Note: the PDK is modified. The flow below ran on IHP SG13G2 with a modified .lib file, in which the cells' delays, pin capacitances and power were randomly rescaled. The results are therefore not those of the original IHP SG13G2. The other PDK files (.lef, .gds, wire RC) are unchanged.

==> src/rtl/fht_stream_loader.sv <==
// fht_stream_loader: de-interleaves a sample stream across FHT RAM banks and kicks the transform.
// Optional LOADER_DROP_EN: input never stalls; samples outside LOAD are dropped and counted.
module fht_stream_loader #(
  parameter int D_BIT  = 16,
  parameter int A_BIT  = 8,
  parameter int BANKS  = 4,
  parameter int LB_BIT = 2
) (
  input  logic                iCLK,
  input  logic                iRESET,
  input  logic                iCLR,
  input  logic                iREV,
  input  logic                iVALID,
  input  logic [D_BIT-2:0]    iSAMPLE,
  output logic                oREADY,
  output logic [BANKS-1:0]    oWE,
  output logic [D_BIT-1:0]    oDATA,
  output logic [A_BIT-1:0]    oADDR_WR,
  input  logic                iFHT_RDY,
  output logic                oSTART,
  output logic                oBUSY,
  output logic [15:0]         oFRAME_CNT
`ifdef LOADER_DROP_EN
  ,
  output logic [15:0]         oDROP_CNT
`endif
);
  typedef enum logic [1:0] {LOAD, KICK, WAIT_BUSY, WAIT_DONE} state_t;
  state_t state, state_nx;
  logic [A_BIT+LB_BIT-1:0] k;
  logic [A_BIT-1:0] addr, addr_rev;
  logic mode, rev, xfer, start_nx, frame_done;
  assign addr = k[A_BIT+LB_BIT-1:LB_BIT];
  for (genvar i = 0; i < A_BIT; i++) assign addr_rev[i] = addr[A_BIT-1-i];
  // the first transfer of a frame uses iREV directly, later ones the latched mode
  assign rev = (k == '0) ? iREV : mode;
`ifdef LOADER_DROP_EN
  assign oREADY = iRESET;
`else
  assign oREADY = iRESET && state == LOAD;
`endif
  assign xfer = iVALID && oREADY && state == LOAD && !iCLR;
  always_comb begin
    state_nx = state;
    start_nx = 1'b0;
    frame_done = 1'b0;
    if (iCLR)
      state_nx = LOAD;
    else
      case (state)
        LOAD:      state_nx = (xfer && &k) ? KICK : LOAD;
        KICK: begin
          start_nx = iFHT_RDY;
          state_nx = iFHT_RDY ? WAIT_BUSY : KICK;
        end
        WAIT_BUSY: state_nx = iFHT_RDY ? WAIT_BUSY : WAIT_DONE;
        default: begin
          frame_done = iFHT_RDY;
          state_nx = iFHT_RDY ? LOAD : WAIT_DONE;
        end
      endcase
  end
  always_ff @(posedge iCLK or negedge iRESET)
    if (!iRESET) state <= LOAD;
    else state <= state_nx;
  always_ff @(posedge iCLK or negedge iRESET) begin
    if (!iRESET) begin
      k <= '0;
      mode <= 1'b0;
      oWE <= '0;
      oDATA <= '0;
      oADDR_WR <= '0;
      oSTART <= 1'b0;
      oBUSY <= 1'b0;
      oFRAME_CNT <= '0;
    end else begin
      oWE <= xfer ? BANKS'(1) << k[LB_BIT-1:0] : '0;
      oSTART <= start_nx;
      if (xfer) begin
        k <= k + 1'b1;
        oDATA <= {iSAMPLE[D_BIT-2], iSAMPLE};
        oADDR_WR <= rev ? addr_rev : addr;
      end
      if (xfer && k == '0) begin
        mode <= iREV;
        oBUSY <= 1'b1;
      end
      if (frame_done) begin
        oFRAME_CNT <= oFRAME_CNT + 16'd1;
        oBUSY <= 1'b0;
      end
      if (iCLR) begin
        k <= '0;
        oBUSY <= 1'b0;
      end
    end
  end
`ifdef LOADER_DROP_EN
  always_ff @(posedge iCLK or negedge iRESET)
    if (!iRESET) oDROP_CNT <= '0;
    else if (iVALID && state != LOAD && !(&oDROP_CNT)) oDROP_CNT <= oDROP_CNT + 16'd1;
`endif
endmodule
==> config.mk <==
export PLATFORM = ihp-sg13g2
export DESIGN_NAME = fht_stream_loader
export DESIGN_NICKNAME = d
export VERILOG_FILES = /design/src/rtl/fht_stream_loader.sv
export SDC_FILE = /design/constraint.sdc
export NUM_CORES = 1
export LEC_CHECK = 0
export BUFFER_PORTS_ARGS = -buffer_cell sg13g2_buf_2
export CORE_MARGIN = 20
export CORE_UTILIZATION = 44
export DETAILED_ROUTE_END_ITERATION = 8
export LIB_FILES = /design/modified/sg13g2_stdcell_typ_1p20V_25C.lib
export MAX_ROUTING_LAYER = Metal4
export PLACE_DENSITY_LB_ADDON = 0.15
export SKIP_LAST_GASP = 1
export SYNTH_ARGS = -nofsm -noshare
export SYNTH_HDL_FRONTEND = slang
export SYNTH_SLANG_ARGS = --single-unit
export TNS_END_PERCENT = 5
==> constraint.sdc <==
create_clock -name iCLK -period 1.1 [get_ports iCLK]
set_input_delay 0 -clock iCLK [delete_from_list [all_inputs] [get_ports iCLK]]
set_output_delay 0 -clock iCLK [all_outputs]
set_load 0.02 [all_outputs]
==> ihp-sg13g2_excerpts/config.mk <==
# From ihp-sg13g2/config.mk (excerpt)
# The design's config.mk overrides what is set with ?=.
export DONT_USE_CELLS += \
sg13g2_lgcp_1 \
sg13g2_sighold \
sg13g2_slgcp_1 \
sg13g2_dfrbp_2
export CORE_MARGIN ?= 17.5
export PLACE_DENSITY ?= 0.65
export MIN_ROUTING_LAYER    ?= Metal2
export MAX_ROUTING_LAYER    ?= Metal5
==> ihp-sg13g2_excerpts/tech.lef <==
# From ihp-sg13g2/lef/sg13g2_tech.lef (excerpt)
LAYER Metal2
  TYPE ROUTING ;
  DIRECTION VERTICAL ;
  PITCH 0.48 ;
  WIDTH 0.20 ;
END Metal2
LAYER Metal3
  TYPE ROUTING ;
  DIRECTION HORIZONTAL ;
  PITCH 0.42 ;
  WIDTH 0.20 ;
END Metal3
LAYER Metal4
  TYPE ROUTING ;
  DIRECTION VERTICAL ;
  PITCH 0.48 ;
  WIDTH 0.20 ;
END Metal4
LAYER Metal5
  TYPE ROUTING ;
  DIRECTION HORIZONTAL ;
  PITCH 0.42 ;
  WIDTH 0.20 ;
END Metal5
# From ihp-sg13g2/lef/sg13g2_stdcell.lef (excerpt)
SITE CoreSite
  CLASS CORE ;
  SIZE 0.48 BY 3.78 ;
END CoreSite
==> ihp-sg13g2_excerpts/setRC.tcl <==
# From ihp-sg13g2/setRC.tcl (excerpt)
# Resistance in kohm and capacitance in pF, per um of wire. Final timing uses extracted values instead.
set_layer_rc -layer Metal2 -resistance 2.53519E-03 -capacitance 1.69121E-04
set_layer_rc -layer Metal3 -resistance 1.54329E-03 -capacitance 1.82832E-04
set_layer_rc -layer Metal4 -resistance 6.31424E-04 -capacitance 1.66454E-04
set_layer_rc -layer Metal5 -resistance 6.84051E-04 -capacitance 8.57431E-05
set_wire_rc -signal -resistance 2.07259E-03 -capacitance 1.73072E-04
set_wire_rc -clock -resistance 2.48603E-03 -capacitance 1.44812E-04
==> ihp-sg13g2_excerpts/modified/cells.lib <==
/* Modified .lib (not the original IHP SG13G2 values) */
/* An excerpt, not the whole library; the values are the modified ones that the flow read. Cells:
   for some kinds of gate, the type with the most instances after synthesis of the first run. Some
   cells of the worst setup path after synthesis of the first run are included. Some of that path's
   arcs have their delay table, with only the index points near the path's slews and loads. The
   other tables are samples, cut to their first index points. Everything else is left out. */
/* /design/modified/sg13g2_stdcell_typ_1p20V_25C.lib (modified) */
library (sg13g2_stdcell_typ_1p20V_25C) {
  delay_model : table_lookup;
  capacitive_load_unit (1,pf);
  leakage_power_unit : "1pW";
  time_unit : "1ns";
  voltage_unit : "1V";
  nom_voltage : 1.2;
  power_lut_template (POWER_7x7ds1) {
    variable_1 : input_transition_time;
    variable_2 : total_output_net_capacitance;
  }
  lu_table_template (TIMING_DELAY_7x7ds1) {
    variable_1 : input_net_transition;
    variable_2 : total_output_net_capacitance;
  }
  power_lut_template (passive_POWER_7x1ds1) {
    variable_1 : input_transition_time;
  }
  cell (sg13g2_a21oi_1) {
    area : 9.072;
    cell_leakage_power : 163.702;
    pin (Y) {
      direction : "output";
      function : "!((A1*A2)+B1)";
      timing () {
        related_pin : "A2";
        timing_sense : negative_unate;
        timing_type : combinational;
        cell_rise (TIMING_DELAY_7x7ds1) {
          index_1 ("0.0186, 0.0966, 0.174");
          index_2 ("0.001, 0.0234");
          values ( \
            "0.0478026, 0.162212", \
            "0.0723183, 0.191084", \
            "0.0871183, 0.215304" \
          );
        }
      }
    }
    pin (A1) {
      direction : "input";
      capacitance : 0.00274267;
    }
    pin (A2) {
      direction : "input";
      capacitance : 0.00277504;
    }
    pin (B1) {
      direction : "input";
      capacitance : 0.00261924;
    }
  }
  cell (sg13g2_and4_1) {
    area : 14.5152;
    cell_leakage_power : 177.734;
    pin (X) {
      direction : "output";
      function : "(A*B*C*D)";
      timing () {
        related_pin : "A";
        timing_sense : positive_unate;
        timing_type : combinational;
        cell_rise (TIMING_DELAY_7x7ds1) {
          index_1 ("0.0186, 0.0966");
          index_2 ("0.001, 0.0234, 0.039");
          values ( \
            "0.0648563, 0.11209, 0.138064", \
            "0.0820002, 0.129625, 0.155553" \
          );
        }
      }
    }
    pin (A) {
      direction : "input";
      capacitance : 0.00298591;
    }
    pin (B) {
      direction : "input";
      capacitance : 0.0031447;
    }
    pin (C) {
      direction : "input";
      capacitance : 0.0031389;
    }
    pin (D) {
      direction : "input";
      capacitance : 0.00314893;
    }
  }
  cell (sg13g2_buf_2) {
    area : 9.072;
    cell_leakage_power : 257.794;
    pin (X) {
      direction : "output";
      function : "A";
    }
    pin (A) {
      direction : "input";
      capacitance : 0.00238353;
    }
  }
  cell (sg13g2_buf_4) {
    area : 14.5152;
    pin (X) {
      direction : "output";
      function : "A";
      timing () {
        related_pin : "A";
        timing_sense : positive_unate;
        timing_type : combinational;
        cell_fall (TIMING_DELAY_7x7ds1) {
          index_1 ("0.0186, 0.0966, 0.174");
          index_2 ("0.001, 0.0936");
          values ( \
            "0.0387157, 0.0785205", \
            "0.061904, 0.102334", \
            "0.0772055, 0.118929" \
          );
        }
      }
    }
    pin (A) {
      direction : "input";
      capacitance : 0.00336896;
    }
  }
  cell (sg13g2_dfrbpq_1) {
    area : 48.9888;
    cell_leakage_power : 638.145;
    pin (Q) {
      direction : "output";
      function : "IQ";
      timing () {
        related_pin : "CLK";
        timing_sense : non_unate;
        timing_type : rising_edge;
        cell_fall (TIMING_DELAY_7x7ds1) {
          index_1 ("0.0186, 0.0966, 0.174");
          index_2 ("0.001, 0.0234");
          values ( \
            "0.092571, 0.125471", \
            "0.115136, 0.148112", \
            "0.130306, 0.163264" \
          );
        }
      }
    }
    pin (CLK) {
      direction : "input";
      capacitance : 0.00240962;
      internal_power () {
        rise_power (passive_POWER_7x1ds1) {
          index_1 ("0.0186, 0.0966, 0.174");
          values ( \
            "0.00740136, 0.00714254, 0.00716022" \
          );
        }
      }
    }
    pin (D) {
      direction : "input";
      capacitance : 0.00123507;
    }
    pin (RESET_B) {
      direction : "input";
      capacitance : 0.00442539;
    }
    ff (IQ,IQN) {
      clear : "RESET_B'";
      clocked_on : "CLK";
      next_state : "D";
    }
  }
  cell (sg13g2_inv_1) {
    area : 5.4432;
    cell_leakage_power : 98.915;
    pin (Y) {
      direction : "output";
      function : "!(A)";
      timing () {
        related_pin : "A";
        timing_sense : negative_unate;
        timing_type : combinational;
        cell_rise (TIMING_DELAY_7x7ds1) {
          index_1 ("0.0186, 0.0966, 0.174");
          index_2 ("0.001, 0.0234, 0.039");
          values ( \
            "0.0146009, 0.0602768, 0.0909773", \
            "0.0282817, 0.0904391, 0.122363", \
            "0.0351161, 0.114331, 0.149978" \
          );
        }
      }
    }
    pin (A) {
      direction : "input";
      capacitance : 0.00364166;
    }
  }
  cell (sg13g2_mux2_1) {
    area : 18.144;
    cell_leakage_power : 236.485;
    pin (X) {
      direction : "output";
      function : "(!S*A0)+(S*A1)";
      timing () {
        related_pin : "A0";
        timing_sense : positive_unate;
        timing_type : combinational;
        cell_rise (TIMING_DELAY_7x7ds1) {
          index_1 ("0.0186, 0.0966, 0.174");
          index_2 ("0.001, 0.0234");
          values ( \
            "0.0567666, 0.107509", \
            "0.0822841, 0.133266", \
            "0.0996486, 0.151272" \
          );
        }
      }
      internal_power () {
        related_pin : "S";
        rise_power (POWER_7x7ds1) {
          index_1 ("0.0186, 0.0966, 0.174");
          index_2 ("0.001, 0.0234, 0.039");
          values ( \
            "0.00862293, 0.0089845, 0.00901063", \
            "0.00853616, 0.00887939, 0.00893487", \
            "0.00850652, 0.00878249, 0.00884101" \
          );
        }
      }
    }
    pin (A0) {
      direction : "input";
      capacitance : 0.00333666;
    }
    pin (A1) {
      direction : "input";
      capacitance : 0.00346153;
    }
    pin (S) {
      direction : "input";
      capacitance : 0.00606037;
    }
  }
  cell (sg13g2_nand2_1) {
    area : 7.2576;
    cell_leakage_power : 95.8698;
    pin (Y) {
      direction : "output";
      function : "!(A*B)";
      timing () {
        related_pin : "A";
        timing_sense : negative_unate;
        timing_type : combinational;
        cell_rise (TIMING_DELAY_7x7ds1) {
          index_1 ("0.0186, 0.0966, 0.174");
          index_2 ("0.001, 0.0234");
          values ( \
            "0.013858, 0.0529848", \
            "0.0266604, 0.0790029", \
            "0.0330494, 0.0996179" \
          );
        }
      }
    }
    pin (A) {
      direction : "input";
      capacitance : 0.00366513;
    }
    pin (B) {
      direction : "input";
      capacitance : 0.00378221;
    }
  }
  cell (sg13g2_nor2_1) {
    area : 7.2576;
    cell_leakage_power : 82.9235;
    pin (Y) {
      direction : "output";
      function : "!(A+B)";
      timing () {
        related_pin : "A";
        timing_sense : negative_unate;
        timing_type : combinational;
        cell_rise (TIMING_DELAY_7x7ds1) {
          index_1 ("0.0186, 0.0966, 0.174");
          index_2 ("0.001, 0.0234, 0.039");
          values ( \
            "0.0339778, 0.140063, 0.212784", \
            "0.0531446, 0.165272, 0.238238", \
            "0.0635591, 0.187269, 0.261165" \
          );
        }
      }
    }
    pin (A) {
      direction : "input";
      capacitance : 0.0040137;
    }
    pin (B) {
      direction : "input";
      capacitance : 0.00385316;
    }
  }
  cell (sg13g2_o21ai_1) {
    area : 9.072;
    cell_leakage_power : 176.03;
    pin (Y) {
      direction : "output";
      function : "!((A1+A2)*B1)";
      timing () {
        related_pin : "A1";
        timing_sense : negative_unate;
        timing_type : combinational;
        cell_rise (TIMING_DELAY_7x7ds1) {
          index_1 ("0.0186, 0.0966, 0.174");
          index_2 ("0.001, 0.0234, 0.039");
          values ( \
            "0.0634994, 0.212446, 0.314435", \
            "0.0905809, 0.24323, 0.345488", \
            "0.10819, 0.269577, 0.372209" \
          );
        }
      }
    }
    pin (A1) {
      direction : "input";
      capacitance : 0.00407958;
    }
    pin (A2) {
      direction : "input";
      capacitance : 0.00404213;
    }
    pin (B1) {
      direction : "input";
      capacitance : 0.00388365;
    }
  }
  cell (sg13g2_or2_1) {
    area : 9.072;
    cell_leakage_power : 193.024;
    pin (X) {
      direction : "output";
      function : "(A+B)";
      timing () {
        related_pin : "A";
        timing_sense : positive_unate;
        timing_type : combinational;
        cell_fall (TIMING_DELAY_7x7ds1) {
          index_1 ("0.0186, 0.0966");
          index_2 ("0.001, 0.0234");
          values ( \
            "0.0945829, 0.160524", \
            "0.12453, 0.191309" \
          );
        }
      }
    }
    pin (A) {
      direction : "input";
      capacitance : 0.00298719;
    }
    pin (B) {
      direction : "input";
      capacitance : 0.00277952;
    }
  }
  cell (sg13g2_or3_1) {
    area : 12.7008;
    pin (X) {
      direction : "output";
      function : "(A+B+C)";
      timing () {
        related_pin : "C";
        timing_sense : positive_unate;
        timing_type : combinational;
        cell_fall (TIMING_DELAY_7x7ds1) {
          index_1 ("0.0186, 0.0966");
          index_2 ("0.001, 0.0234");
          values ( \
            "0.114893, 0.191107", \
            "0.144131, 0.22101" \
          );
        }
      }
    }
    pin (A) {
      direction : "input";
      capacitance : 0.00313902;
    }
    pin (B) {
      direction : "input";
      capacitance : 0.00305843;
    }
    pin (C) {
      direction : "input";
      capacitance : 0.00290773;
    }
  }
  cell (sg13g2_or4_1) {
    area : 14.5152;
    pin (X) {
      direction : "output";
      function : "(A+B+C+D)";
      timing () {
        related_pin : "A";
        timing_sense : positive_unate;
        timing_type : combinational;
        cell_fall (TIMING_DELAY_7x7ds1) {
          index_1 ("0.0186, 0.0966");
          index_2 ("0.001, 0.0234");
          values ( \
            "0.190051, 0.278758", \
            "0.21676, 0.305445" \
          );
        }
      }
    }
    pin (A) {
      direction : "input";
      capacitance : 0.0031313;
    }
    pin (B) {
      direction : "input";
      capacitance : 0.00302155;
    }
    pin (C) {
      direction : "input";
      capacitance : 0.00298191;
    }
    pin (D) {
      direction : "input";
      capacitance : 0.00288257;
    }
  }
  cell (sg13g2_xnor2_1) {
    area : 14.5152;
    cell_leakage_power : 239.563;
    pin (Y) {
      direction : "output";
      function : "!(A^B)";
      timing () {
        related_pin : "A";
        timing_sense : non_unate;
        timing_type : combinational;
        cell_rise (TIMING_DELAY_7x7ds1) {
          index_1 ("0.0186, 0.0966");
          index_2 ("0.001, 0.0234, 0.039");
          values ( \
            "0.0478686, 0.164045, 0.243185", \
            "0.0721053, 0.192353, 0.271814" \
          );
        }
      }
      internal_power () {
        related_pin : "B";
        rise_power (POWER_7x7ds1) {
          index_1 ("0.0186, 0.0966, 0.174");
          index_2 ("0.001, 0.0234");
          values ( \
            "0.00572736, 0.00570355", \
            "0.00548458, 0.00559809", \
            "0.0054886, 0.00560812" \
          );
        }
      }
    }
    pin (A) {
      direction : "input";
      capacitance : 0.00511583;
    }
    pin (B) {
      direction : "input";
      capacitance : 0.00463036;
    }
  }
}
Results with the modified .lib:
* Use of the excerpt's cells after synthesis of the first run
Instances and area:
- dfrbpq_1 | number 58, area of all instances 2841.4 um^2
- nor2_1 | number 25, area of all instances 181.4 um^2
- xnor2_1 | number 20, area of all instances 290.3 um^2
- mux2_1 | number 18, area of all instances 326.6 um^2
- nand2_1 | number 16, area of all instances 116.1 um^2
- inv_1 | number 9, area of all instances 49.0 um^2
- a21oi_1 | number 8, area of all instances 72.6 um^2
- o21ai_1 | number 7, area of all instances 63.5 um^2
- buf_2 | number 6, area of all instances 54.4 um^2
- or2_1 | number 4, area of all instances 36.3 um^2
- and4_1 | number 3, area of all instances 43.5 um^2
- buf_4 | number 1, area of all instances 14.5 um^2
- or4_1 | number 1, area of all instances 14.5 um^2
- or3_1 | number 1, area of all instances 12.7 um^2
- types not in the excerpt (12) | number 53, area of all instances 546.1 um^2
- all cells | number 230, area of all instances 4663.0 um^2

* Worst setup path after synthesis of the first run, arc by arc
No wires, ideal clock.
Launch: kind reg2reg, launch clock arrival 0.0000 ns
Arc by arc:
- dfrbpq_1 | pins CLK -> Q, edge in and out rise -> fall, slew at the input 0.0000 ns, load 0.0208 pF, cell delay 0.1162 ns
- or2_1 | pins A -> X, edge in and out fall -> fall, slew at the input 0.0427 ns, load 0.0032 pF, cell delay 0.1104 ns
- buf_4 | pins A -> X, edge in and out fall -> fall, slew at the input 0.0297 ns, load 0.0311 pF, cell delay 0.0550 ns
- or4_1 | pins A -> X, edge in and out fall -> fall, slew at the input 0.0239 ns, load 0.0142 pF, cell delay 0.2443 ns
- or3_1 | pins C -> X, edge in and out fall -> fall, slew at the input 0.0796 ns, load 0.0027 pF, cell delay 0.1437 ns
- a21oi_1 | pins A2 -> Y, edge in and out fall -> rise, slew at the input 0.0346 ns, load 0.0012 pF, cell delay 0.0540 ns
At the end point: arrival 0.7236 ns, data required time 1.0278 ns, path slack 0.3042 ns

Results with the modified .lib:
==> results of run 1 <==
[layout make-up]
class                           instances  area (um2)
Fill cell                             525        4026
Inverter                                9       48.99
Multi-Input combinational cell        150        1660
Clock buffer                           23       446.3
Sequential cell                        58        2841
Timing Repair Buffer                  106        1072
[power by group through the flow]
stage | sequential, mW | combinational, mW | clock [mW]
floorplan | 2.19 | 0.148 | 0
global placement | 2.12 | 0.395 | 0
detailed placement | 2.12 | 0.394 | 0
CTS | 2.11 | 0.422 | 1.25
global route | 2.13 | 0.456 | 1.33
finish | 2.11 | 0.415 | 1.21
[layer usage]
metal   GRT usage, %  vias up  part of all wire [%]
Metal1             -     1066                     -
Metal2         14.96      904                    53
Metal3         10.09       22                    46
Metal4             0        0                  0.98
Metal5             -        -                     0
[placed cells by master (no fill, tap or decap)]
cell type      Yosys  layout
a21oi_1            8       8
a221oi_1           4       4
and2_1             2       2
and3_1             1       1
and4_1             3       3
buf_1              6      18
buf_2              6      74
buf_4              1       2
buf_8              0      16
dfrbpq_1          58      58
dlygate4sd3_1      0      19
inv_1              9       9
mux2_1            18      18
nand2_1           16      16
nand2b_1           1       1
nand3_1            9       9
nand3b_1           1       1
nand4_1            6       6
nor2_1            25      25
nor2b_1            2       2
nor3_1             9       9
nor4_1             8       8
o21ai_1            7       7
or2_1              4       4
or3_1              1       1
or4_1              1       1
xnor2_1           20      20
xor2_1             4       4
[logic make-up after synthesis]
group                  after synthesis  synth area share [%]
buffers and inverters               22                 3.463
AO/OA/AOI/OAI                       19                 4.163
multiplexers                        18                 7.004
AND/OR/NAND/NOR                     89                 16.96
flip-flops                          58                 60.93
XOR/XNOR                            24                 7.471
[what timing repair did]
item                                    CTS  global route
resized for setup                         0             0
endpoints found under the hold margin    22             0
hold buffers                             19             0
endpoints found under the setup margin    0             0
[metrics by stage]
step	std cells	setup WS [ns]	util, %	area (um2)	total power, mW
after floorplan	230	0.3042	-	4663	2.342
after global placement	304	0.2647	52.62	5313	2.513
after detailed placement	304	0.2404	52.62	5313	2.515
after CTS	346	0.2361	60.12	6069	3.783
after global routing	346	0.1184	60.12	6069	3.914
final	346	0.2376	60.12	6069	3.734
[critical path: cells and delay by family (launching register included)]
kind / cells / cell delay (ns)
AOI/OAI and AO/OA: 1 / 0.07
buffers and inverters: 1 / 0.09
DFF: 1 / 0.13
and+or+nand+nor: 3 / 0.51
[registers in the layout, indices dropped and copies added, names as in the netlist]
name and cells:
mode 1, oWE 4, oADDR_WR 8, k 10
oSTART 1, oDATA 15, state 2, oBUSY 1
oFRAME_CNT 16
[worst paths after layout]
| kind | endpoint | slack, ns | depth (start not counted) |
|---|---|---|---|
| max reg2reg | k[8]$_DFFE_PN0P_ | 0.24 | 5 |
| min | k[1]$_DFFE_PN0P_ | 0.1 | 5 |
| min reg2reg | oFRAME_CNT[15]$_DFFE_PN0P_ | 0.17 | 1 |
| max in group asynchronous | oDATA[14]$_DFFE_PN0P_ | 0.55 | 5 |
| max | k[8]$_DFFE_PN0P_ | 0.24 | 5 |
| min in group asynchronous | oFRAME_CNT[1]$_DFFE_PN0P_ | 0.17 | 2 |
==> results.toml, run 1 <==
[power_and_ir_drop]
clkPwrFrac_pct = 32.3
power.switching_mw = 0.8559
p_int_mw = 2.878
power.leakage_nw = 446.2
p_sw_share_pct = 22.92
cellPowerDensity_nw_per_um2 = 615.3
peakVddDrop_mv = 5.382
power.share.combinational_pct = 11.1
seqPwrFrac_pct = 56.6

[yosys]
synth_top_area_share_pct = 60.93
seq_area_frac_synth_pct = 60.93
avgSynthCellArea_um2 = 20.27
yosysMostFrequentCell = "dfrbpq_1"
ys_warn_count = 1
synth_area_um2 = 4663
synth-main-ff-cell = "dfrbpq_1"
synth_top_area_cell = "dfrbpq_1"
ys_top_cells_by_count = "dfrbpq_1, nor2_1, xnor2_1"
ys_ff_latch = 58
synthCells = 230
postSynthNetCount = 251
synth_cell_types = 26
synth.area.top_cells = "dfrbpq_1, mux2_1, xnor2_1"

[die]
io_pins = 68
core_area_um2 = 10100
fp.dieW_um = 142.9
die_height_um = 142.9
num_rows = 26
taps = 0
initial_core_util_pct = 46.19
die_area_um2 = 20430

[sta]
min_period_ns = 0.8624
final_hold_viol_count = 0
maxSlewViolCount = 0
worstMarginPinSlew_ns = 0.2744
clock.fmax_ghz = 1.159
relSlewSlack_pct = 89.05
period_share_pct = 78.40
drv_fanout = 1
hold_ws_ns = 0.09968
setup_tns_ns = 0
rsz0062_at_grt = "no"
fin_worst_skew_ns = 0.001502
setup_viol = 0

[global_routing]
antenna_found_initial = 0
grt_overflow = 0
grt_pass1_vias = 2141
grt_max_degree = 17
grt_first_pass_wirelength_um = 13660
track_usage_pct = 8.515

[route]
drcViolationCount = 0
vias_per_cell = 5.757
metal4_length_um = 86
wl_metal3_um = 4027
dr.pass1.iters = 4
wirelength_um = 8739
vias = 1992
wl_per_cell_um = 25.26
drt_iter0_markers = 116
ant_nets = 0
metal2_length_um = 4626

[clock_tree]
cts_tree = "built"
cts_sinks = 58
h-tree-depth = 4
ctsRootBufferMaster = "buf_4"
cts_setup_buffers = 0
cts_buffers = 17
worstSkewPairLatency_ns = 0.18
clk_pin_slew_ns = 0.02
cts_buffer_depth = 2

[setup_path]
crit_start = "state[0]$_DFF_PN0_"
r2r-start = "state[0]$_DFF_PN0_"
crit_chain = "or2_1 -> buf_1 -> nor4_1 -> nand4_1 -> a21oi_1"
worstPathArrival_ns = 0.97
crit_type = "reg -> reg"
end_kind = "register"
worstPathRequired_ns = 1.21
cpMaxStageDelayCell = "nor4_1"
start_kind = "register"
cp_slowest_stage_delay_ns = 0.27
crit_fanout = 7

[place]
place_congestion = 0.6092
port_buffers = 67
dp_hpwl_um = 6373

[worst_hold_path]
hp-class = "in -> reg"
min_from = "iVALID"

[cells_and_area]
drive_gt1_share_pct = 26.59
n_antenna_cell = 0
area_delta_synth_final_pct = 30.16
finalNetCount = 363

[run_status]
failed_checks = "fanout limit"
outcome = "complete, but fails checks"

[job]
cap_violations = 0
Power figures use the tool's default switching activity.
==> run 2, diff against run 1 <==
ABC_AREA = 1   (was not set)
clock period = 0.9 ns   (was 1.1 ns; I/O delays follow)
Results with the modified .lib:
==> run 2 against run 1 <==
The flow still finishes with violations (fanout limit); via count grew 2.4%; sequential share of layout area fell by 1.4 points; clock power rose by 24%; combinational power increased by 27%; critical path depth increased by 4; cell count increased by 11%; first-iteration DRC count fell by 15%; non-clock buffer count grew 16; area after synthesis decreased by 0.86%; register-to-register slack worse by 0.20 ns.
==> results.toml, run 2 <==
[run_status]
outcome = "complete, but fails checks"
failed_checks = "fanout limit"

[setup_path]
worstPathRequired_ns = 1.01
ff2ff_setup_slack_ns = 0.04
crit_fanout = 5
crit_type = "reg -> reg"
start_kind = "register"
end_kind = "register"
worstPathArrival_ns = 0.98
r2r-start = "state[0]$_DFF_PN0_"
crit_start = "state[0]$_DFF_PN0_"

[clock_tree]
ctsRootBufferMaster = "buf_4"
worstSkewPairLatency_ns = 0.19
h-tree-depth = 4
cts_buffer_depth = 2
cts_sinks = 58
clk_pin_slew_ns = 0.02
cts_tree = "built"
cts_buffers = 17

[power_and_ir_drop]
power.share.combinational_pct = 11.5
power.switching_mw = 1.083
p_int_mw = 3.508
clkPwrFrac_pct = 32.6
peakVddDrop_mv = 5.224
cellPowerDensity_nw_per_um2 = 734.1
power_mw = 4.591
power.leakage_nw = 427.9
p_sw_share_pct = 23.58
seqPwrFrac_pct = 56.0

[cells_and_area]
area_delta_synth_final_pct = 35.28
finalNetCount = 402
postLayoutCellArea_um2 = 6254
fillers = 503
drive_gt1_share_pct = 28.31
largest_reg_flops = 16
final_cell_mix = "buf_2, dfrbpq_1, inv_1, nand2_1, buf_1"
final_common_cell = "buf_2"
n_antenna_cell = 0
largest-register = "oFRAME_CNT"
top_regs = "oFRAME_CNT x16, oDATA x15, k x10"

[global_routing]
grt.metal4_usage_pct = 0.09328
grt_first_pass_wirelength_um = 14090
grt_pass1_vias = 2216
track_usage_pct = 9.097
antenna_found_initial = 0
globalRoute.busiestLayer = "Metal2"
use_metal3_pct = 10.44
grt_overflow = 0
metal2_usage_pct = 16.32
grt_max_degree = 17

[route]
vias = 2039
wirelength_um = 9109
drt_iter0_markers = 99
drcViolationCount = 0
dr.pass1.iters = 4
wl_per_cell_um = 23.66
ant_nets = 0
vias_per_cell = 5.296

[yosys]
synth.area.top_cells = "dfrbpq_1, mux2_1, nand2_1"
synth_comb_area_leader = "simple AND/OR/NAND/NOR gates"
postSynthNetCount = 267
synthXorXnorAreaFrac_pct = 4.396
synth_top_area_share_pct = 61.46
avgSynthCellArea_um2 = 18.79
ys_warn_count = 1
synth_top_area_cell = "dfrbpq_1"
ys_ff_latch = 58
synth_compound_area_share_pct = 6.476
yosysMostFrequentCell = "dfrbpq_1"
seq_area_frac_synth_pct = 61.46
synth_cell_types = 21
synth-main-ff-cell = "dfrbpq_1"
ys_top_cells_by_count = "dfrbpq_1, inv_1, nand2_1"
yosys.area_share.simple_pct = 15.27
synth_area_um2 = 4623
synthCells = 246
synthMuxAreaShare_pct = 7.064

[place]
place_ws_ns = 0.01708
port_buffers = 67
dp_hpwl_um = 6654
place_congestion = 0.6019
placedInstanceArea_um2 = 5414

[die]
die_area_um2 = 20310
fp.dieW_um = 142.5
initial_core_util_pct = 46.01
num_rows = 26
die_height_um = 142.5
core_area_um2 = 10050
io_pins = 68
taps = 0

[sta]
maxSlewViolCount = 0
min_period_ns = 0.8645
fin_worst_skew_ns = 0.003848
relSlewSlack_pct = 94.61
final_hold_viol_count = 0
period_share_pct = 96.05
setup_viol = 0
clock.fmax_ghz = 1.157
setup_slack_ns = 0.03554
drv_fanout = 1
worstMarginPinSlew_ns = 0.1351
rsz0062_at_grt = "yes"

[worst_hold_path]
hp-class = "in -> async"

[job]
cap_violations = 0
==> run 2: cell types whose count changed in the layout (fill, tap and decap cells not counted), moves of 5 or more <==
cell     change
o21ai_1      +9
nor3_1       -6
buf_1        +9
a21oi_1      +9
xnor2_1      -9
buf_2        +6
nand2_1     +14
nor2_1      -18
nand4_1      +5
nor4_1       -8
nor2_2       +7
inv_1       +25
==> run 2: repair_timing <==
item	in CTS	in global routing
endpoints found under the hold margin	24	0
resized for setup	0	6
hold buffers	21	0
setup buffers	0	4
endpoints found under the setup margin	0	24
==> run 2: area by class of cell <==
type,instances,area (um2),share of cell area (%)
flip-flops and latches,58,2841,45.43
multi-input cells,147,1553,24.83
repair buffers,122,1210,19.35
clock buffers,23,446.3,7.137
inverters,35,203.2,3.249
==> run 2: critical path, cell delays in order, from the launching register on <==
cell and delay [ns]:
dfrbpq_1 0.13, nand4_1 0.10, nor2_2 0.07, nand4_1 0.11, nor2b_2 0.07, nand4_1 0.05
buf_2 0.06, nor2b_2 0.08, nand2_1 0.05, xnor2_1 0.07
==> run 2: logic make-up after synthesis <==
family,count (synthesis)
AO/OA/AOI/OAI,33
multiplexers,18
XOR/XNOR,14
flip-flops,58
buffers and inverters,41
AND/OR/NAND/NOR,82
==> run 2: through the flow <==
stage	std cells	hold WS (ns)	util (%)	TNS, ns
detailed placement	337	0.1253	53.88	0
CTS	381	0.1553	61.74	0
finish	385	0.1634	62.24	0
global placement	337	0.1247	53.88	0
global route	385	0.1445	62.24	-0.05816
floorplan	246	0.03850	-	0
==> run 2: routing by layer <==
metal / part of all wire, % / up-vias / wire (um)
Metal5: 0 / - / 0
Metal2: 52 / 893 / 4693
Metal3: 47 / 19 / 4269
Metal1: - / 1127 / -
Metal4: 1.6 / 0 / 147
==> run 2: power by group through the flow <==
stage | combinational (mW) | sequential, mW | clock (mW)
after global placement | 0.491 | 2.57 | 0
final | 0.526 | 2.57 | 1.50
after floorplan | 0.161 | 2.68 | 0
after detailed placement | 0.491 | 2.58 | 0
after global routing | 0.582 | 2.58 | 1.64
after CTS | 0.531 | 2.57 | 1.54
==> run 2: final timing paths <==
path	depth (start not counted)	end
max	9	oFRAME_CNT[13]$_DFFE_PN0P_
min	2	oFRAME_CNT[15]$_DFFE_PN0P_
max reg2reg	9	oFRAME_CNT[13]$_DFFE_PN0P_
min reg2reg	2	oADDR_WR[6]$_DFFE_PN0P_
max in group asynchronous	5	oDATA[12]$_DFFE_PN0P_
min in group iCLK	3	mode$_DFFE_PN0P_
==> run 3, diff against run 2 <==
CELL_PAD_IN_SITES_DETAIL_PLACEMENT = 0   (was not set)
CELL_PAD_IN_SITES_GLOBAL_PLACEMENT = 2   (was not set)
CORE_MARGIN = 22   (was 20)
CORE_UTILIZATION = 35   (was 44)
GPL_TIMING_DRIVEN = 0   (was not set)
Results with the modified .lib:
==> run 3 against run 2 <==
The flow finishes with violations (fanout limit, setup timing); setup slack got worse by 0.064 ns; count of clock-buffer cells in the layout unchanged; via count increased by 8.0%.
==> results.toml, run 3 (synthesized netlist as in run 2, its figures left out) <==
[cells_and_area]
top_regs = "oFRAME_CNT x16, oDATA x15, k x10"
drive_gt1_share_pct = 31.10
final_common_cell = "buf_2"
largest_reg_flops = 16
fillers = 750
postLayoutCellArea_um2 = 6554
final_cells = 418
area_delta_synth_final_pct = 41.76
final_cell_mix = "buf_2, buf_1, dfrbpq_1, inv_1, nand2_1"
largest-register = "oFRAME_CNT"
n_antenna_cell = 0
finalNetCount = 435

[route]
wirelength_um = 10140
wl_per_cell_um = 24.27
drcViolationCount = 0
vias = 2203
vias_per_cell = 5.270
drt_iter0_markers = 79
dr.pass1.iters = 4
ant_nets = 0

[sta]
setup_slack_ns = -0.02861
maxSlewViolCount = 0
clock.fmax_ghz = 1.077
rsz0062_at_grt = "yes"
relSlewSlack_pct = 94.37
setup_viol = 1
drv_fanout = 1
min_period_ns = 0.9286
setup_tns_ns = -0.02861
worstMarginPinSlew_ns = 0.1412
final_hold_viol_count = 0
fin_worst_skew_ns = 0.002583
period_share_pct = 103.2

[die]
die_area_um2 = 25260
fp.dieW_um = 158.9
num_rows = 30
taps = 0
die_height_um = 158.9
core_area_um2 = 13010
io_pins = 68
initial_core_util_pct = 35.54

[setup_path]
ff2ff_path_depth = 17
cp_top_family = "buffers and inverters"
cp_slowest_stage_delay_ns = 0.22
worstPathArrival_ns = 1.04
crit_type = "in -> reg"
crit_fanout = 7
crit_chain = "dlygate4sd3_1 -> buf_2 -> inv_8 -> nand4_1 -> buf_2 -> buf_1 -> buf_1 -> buf_1 -> buf_1 -> buf_1 -> buf_1 -> buf_1 -> buf_1 -> buf_1 -> buf_1 -> buf_1 -> buf_1 -> buf_1 -> buf_1 -> xnor2_1"
end_kind = "register"
ff2ff_setup_slack_ns = -0.01
endpoint = "oFRAME_CNT[0]$_DFFE_PN0P_"
crit_buf_inv = 18
cp.depth = 20
cpMaxStageDelayCell = "dlygate4sd3_1"
start_kind = "primary input"
crit_start = "iCLR"
r2r_end = "oFRAME_CNT[0]$_DFFE_PN0P_"
worstPathRequired_ns = 1.01
r2r-start = "state[1]$_DFF_PN0_"
cpMostUsedCell = "buf_1"

[clock_tree]
cts_tree = "built"
h-tree-depth = 4
cts_buffers = 17
cts_sinks = 58
cts_buffer_depth = 2
worstSkewPairLatency_ns = 0.18
clk_pin_slew_ns = 0.02
ctsRootBufferMaster = "buf_4"

[global_routing]
grt_first_pass_wirelength_um = 15150
antenna_found_initial = 0
track_usage_pct = 7.576
grt_pass1_vias = 2308
grt_overflow = 0
grt_max_degree = 17

[job]
cap_violations = 0

[place]
place_congestion = 0.6882
placedInstanceArea_um2 = 5333
port_buffers = 67
dp_hpwl_um = 7110
dp.cells = 327

[run_status]
outcome = "complete, but fails checks"
failed_checks = "fanout limit, setup timing"

[power_and_ir_drop]
power.leakage_nw = 696.2
peakVddDrop_mv = 10.81
cellPowerDensity_nw_per_um2 = 706.0

[worst_hold_path]
hp-class = "in -> async"
[run 3: cell types whose count changed in the layout (fill, tap and decap cells not counted)]
cell           before  now
buf_1              27   57
dfrbpq_1           58   51
dfrbpq_2            0    7
nand2_1            30   24
nand2_2             2    8
buf_4               1    4
inv_1              34   32
inv_2               0    2
nor2_1              7    5
nor2_2              7    9
buf_2              80   81
dlygate4sd3_1      21   20
[run 3: cell type report]
cell class | instances | area, um2 | share of cell area (%)
Inverter | 35 | 206.8 | 3.156
Sequential cell | 58 | 2854 | 43.55
Buffer | 6 | 45.36 | 0.6921
Clock buffer | 23 | 446.3 | 6.811
Multi-Input combinational cell | 147 | 1582 | 24.14
Timing Repair Buffer | 149 | 1419 | 21.65
[run 3: report_power, final]
| part | internal, mW | switching, mW | total, mW |
|---|---|---|---|
| sequential | 2.50 | 0.0655 | 2.57 |
| combinational | 0.203 | 0.345 | 0.548 |
| clock | 0.812 | 0.697 | 1.51 |
| total | 3.52 | 1.11 | 4.63 |
[run 3: metrics by stage]
stage	util (%)	hold WS [ns]	total power [mW]	setup WS [ns]
CTS	47.56	0.02235	4.664	-0.03262
global placement	40.21	0.1248	3.062	-0.3351
detailed placement	40.99	0.1264	3.079	-0.3689
finish	50.38	0.02950	4.627	-0.02861
floorplan	-	0.03850	2.842	0.01181
global route	50.38	0.03111	4.849	-0.05199
[run 3: worst min-delay path by stage]
stage,from,to,slack (ns),depth (start not counted)
CTS,iRESET,oWE[2]$_DFF_PN0_,0.02,2
global placement,iSAMPLE[10],oDATA[10]$_DFFE_PN0P_,0.12,2
detailed placement,iSAMPLE[10],oDATA[10]$_DFFE_PN0P_,0.13,2
floorplan,iCLR,oSTART$_DFF_PN0_,0.04,1
finish,iRESET,oDATA[3]$_DFFE_PN0P_,0.03,2
global route,iRESET,oDATA[3]$_DFFE_PN0P_,0.03,2
[run 3: worst register-to-register path, delay by kind of cell, from the launching register on]
kind                      cells  stage delay, ns
DFF                           1            0.13
buffers and inverters        15            0.61
xor gates and xnor gates      1            0.07
and+or+nand+nor               1            0.06
[run 3: layer usage]
layer   wire [um]  track usage (%)  vias to the layer above
Metal5          0                -                        -
Metal2       4999            12.22                      997
Metal3       5111            9.800                        8
Metal4         33                0                        0
Metal1          -                -                     1198
[run 3: repair_timing]
action	CTS	global route
setup endpoints to repair	24	28
setup buffers	5	44
hold buffers	20	0
resized for setup	12	19
endpoints found under the hold margin	22	0
pin swaps	1	8
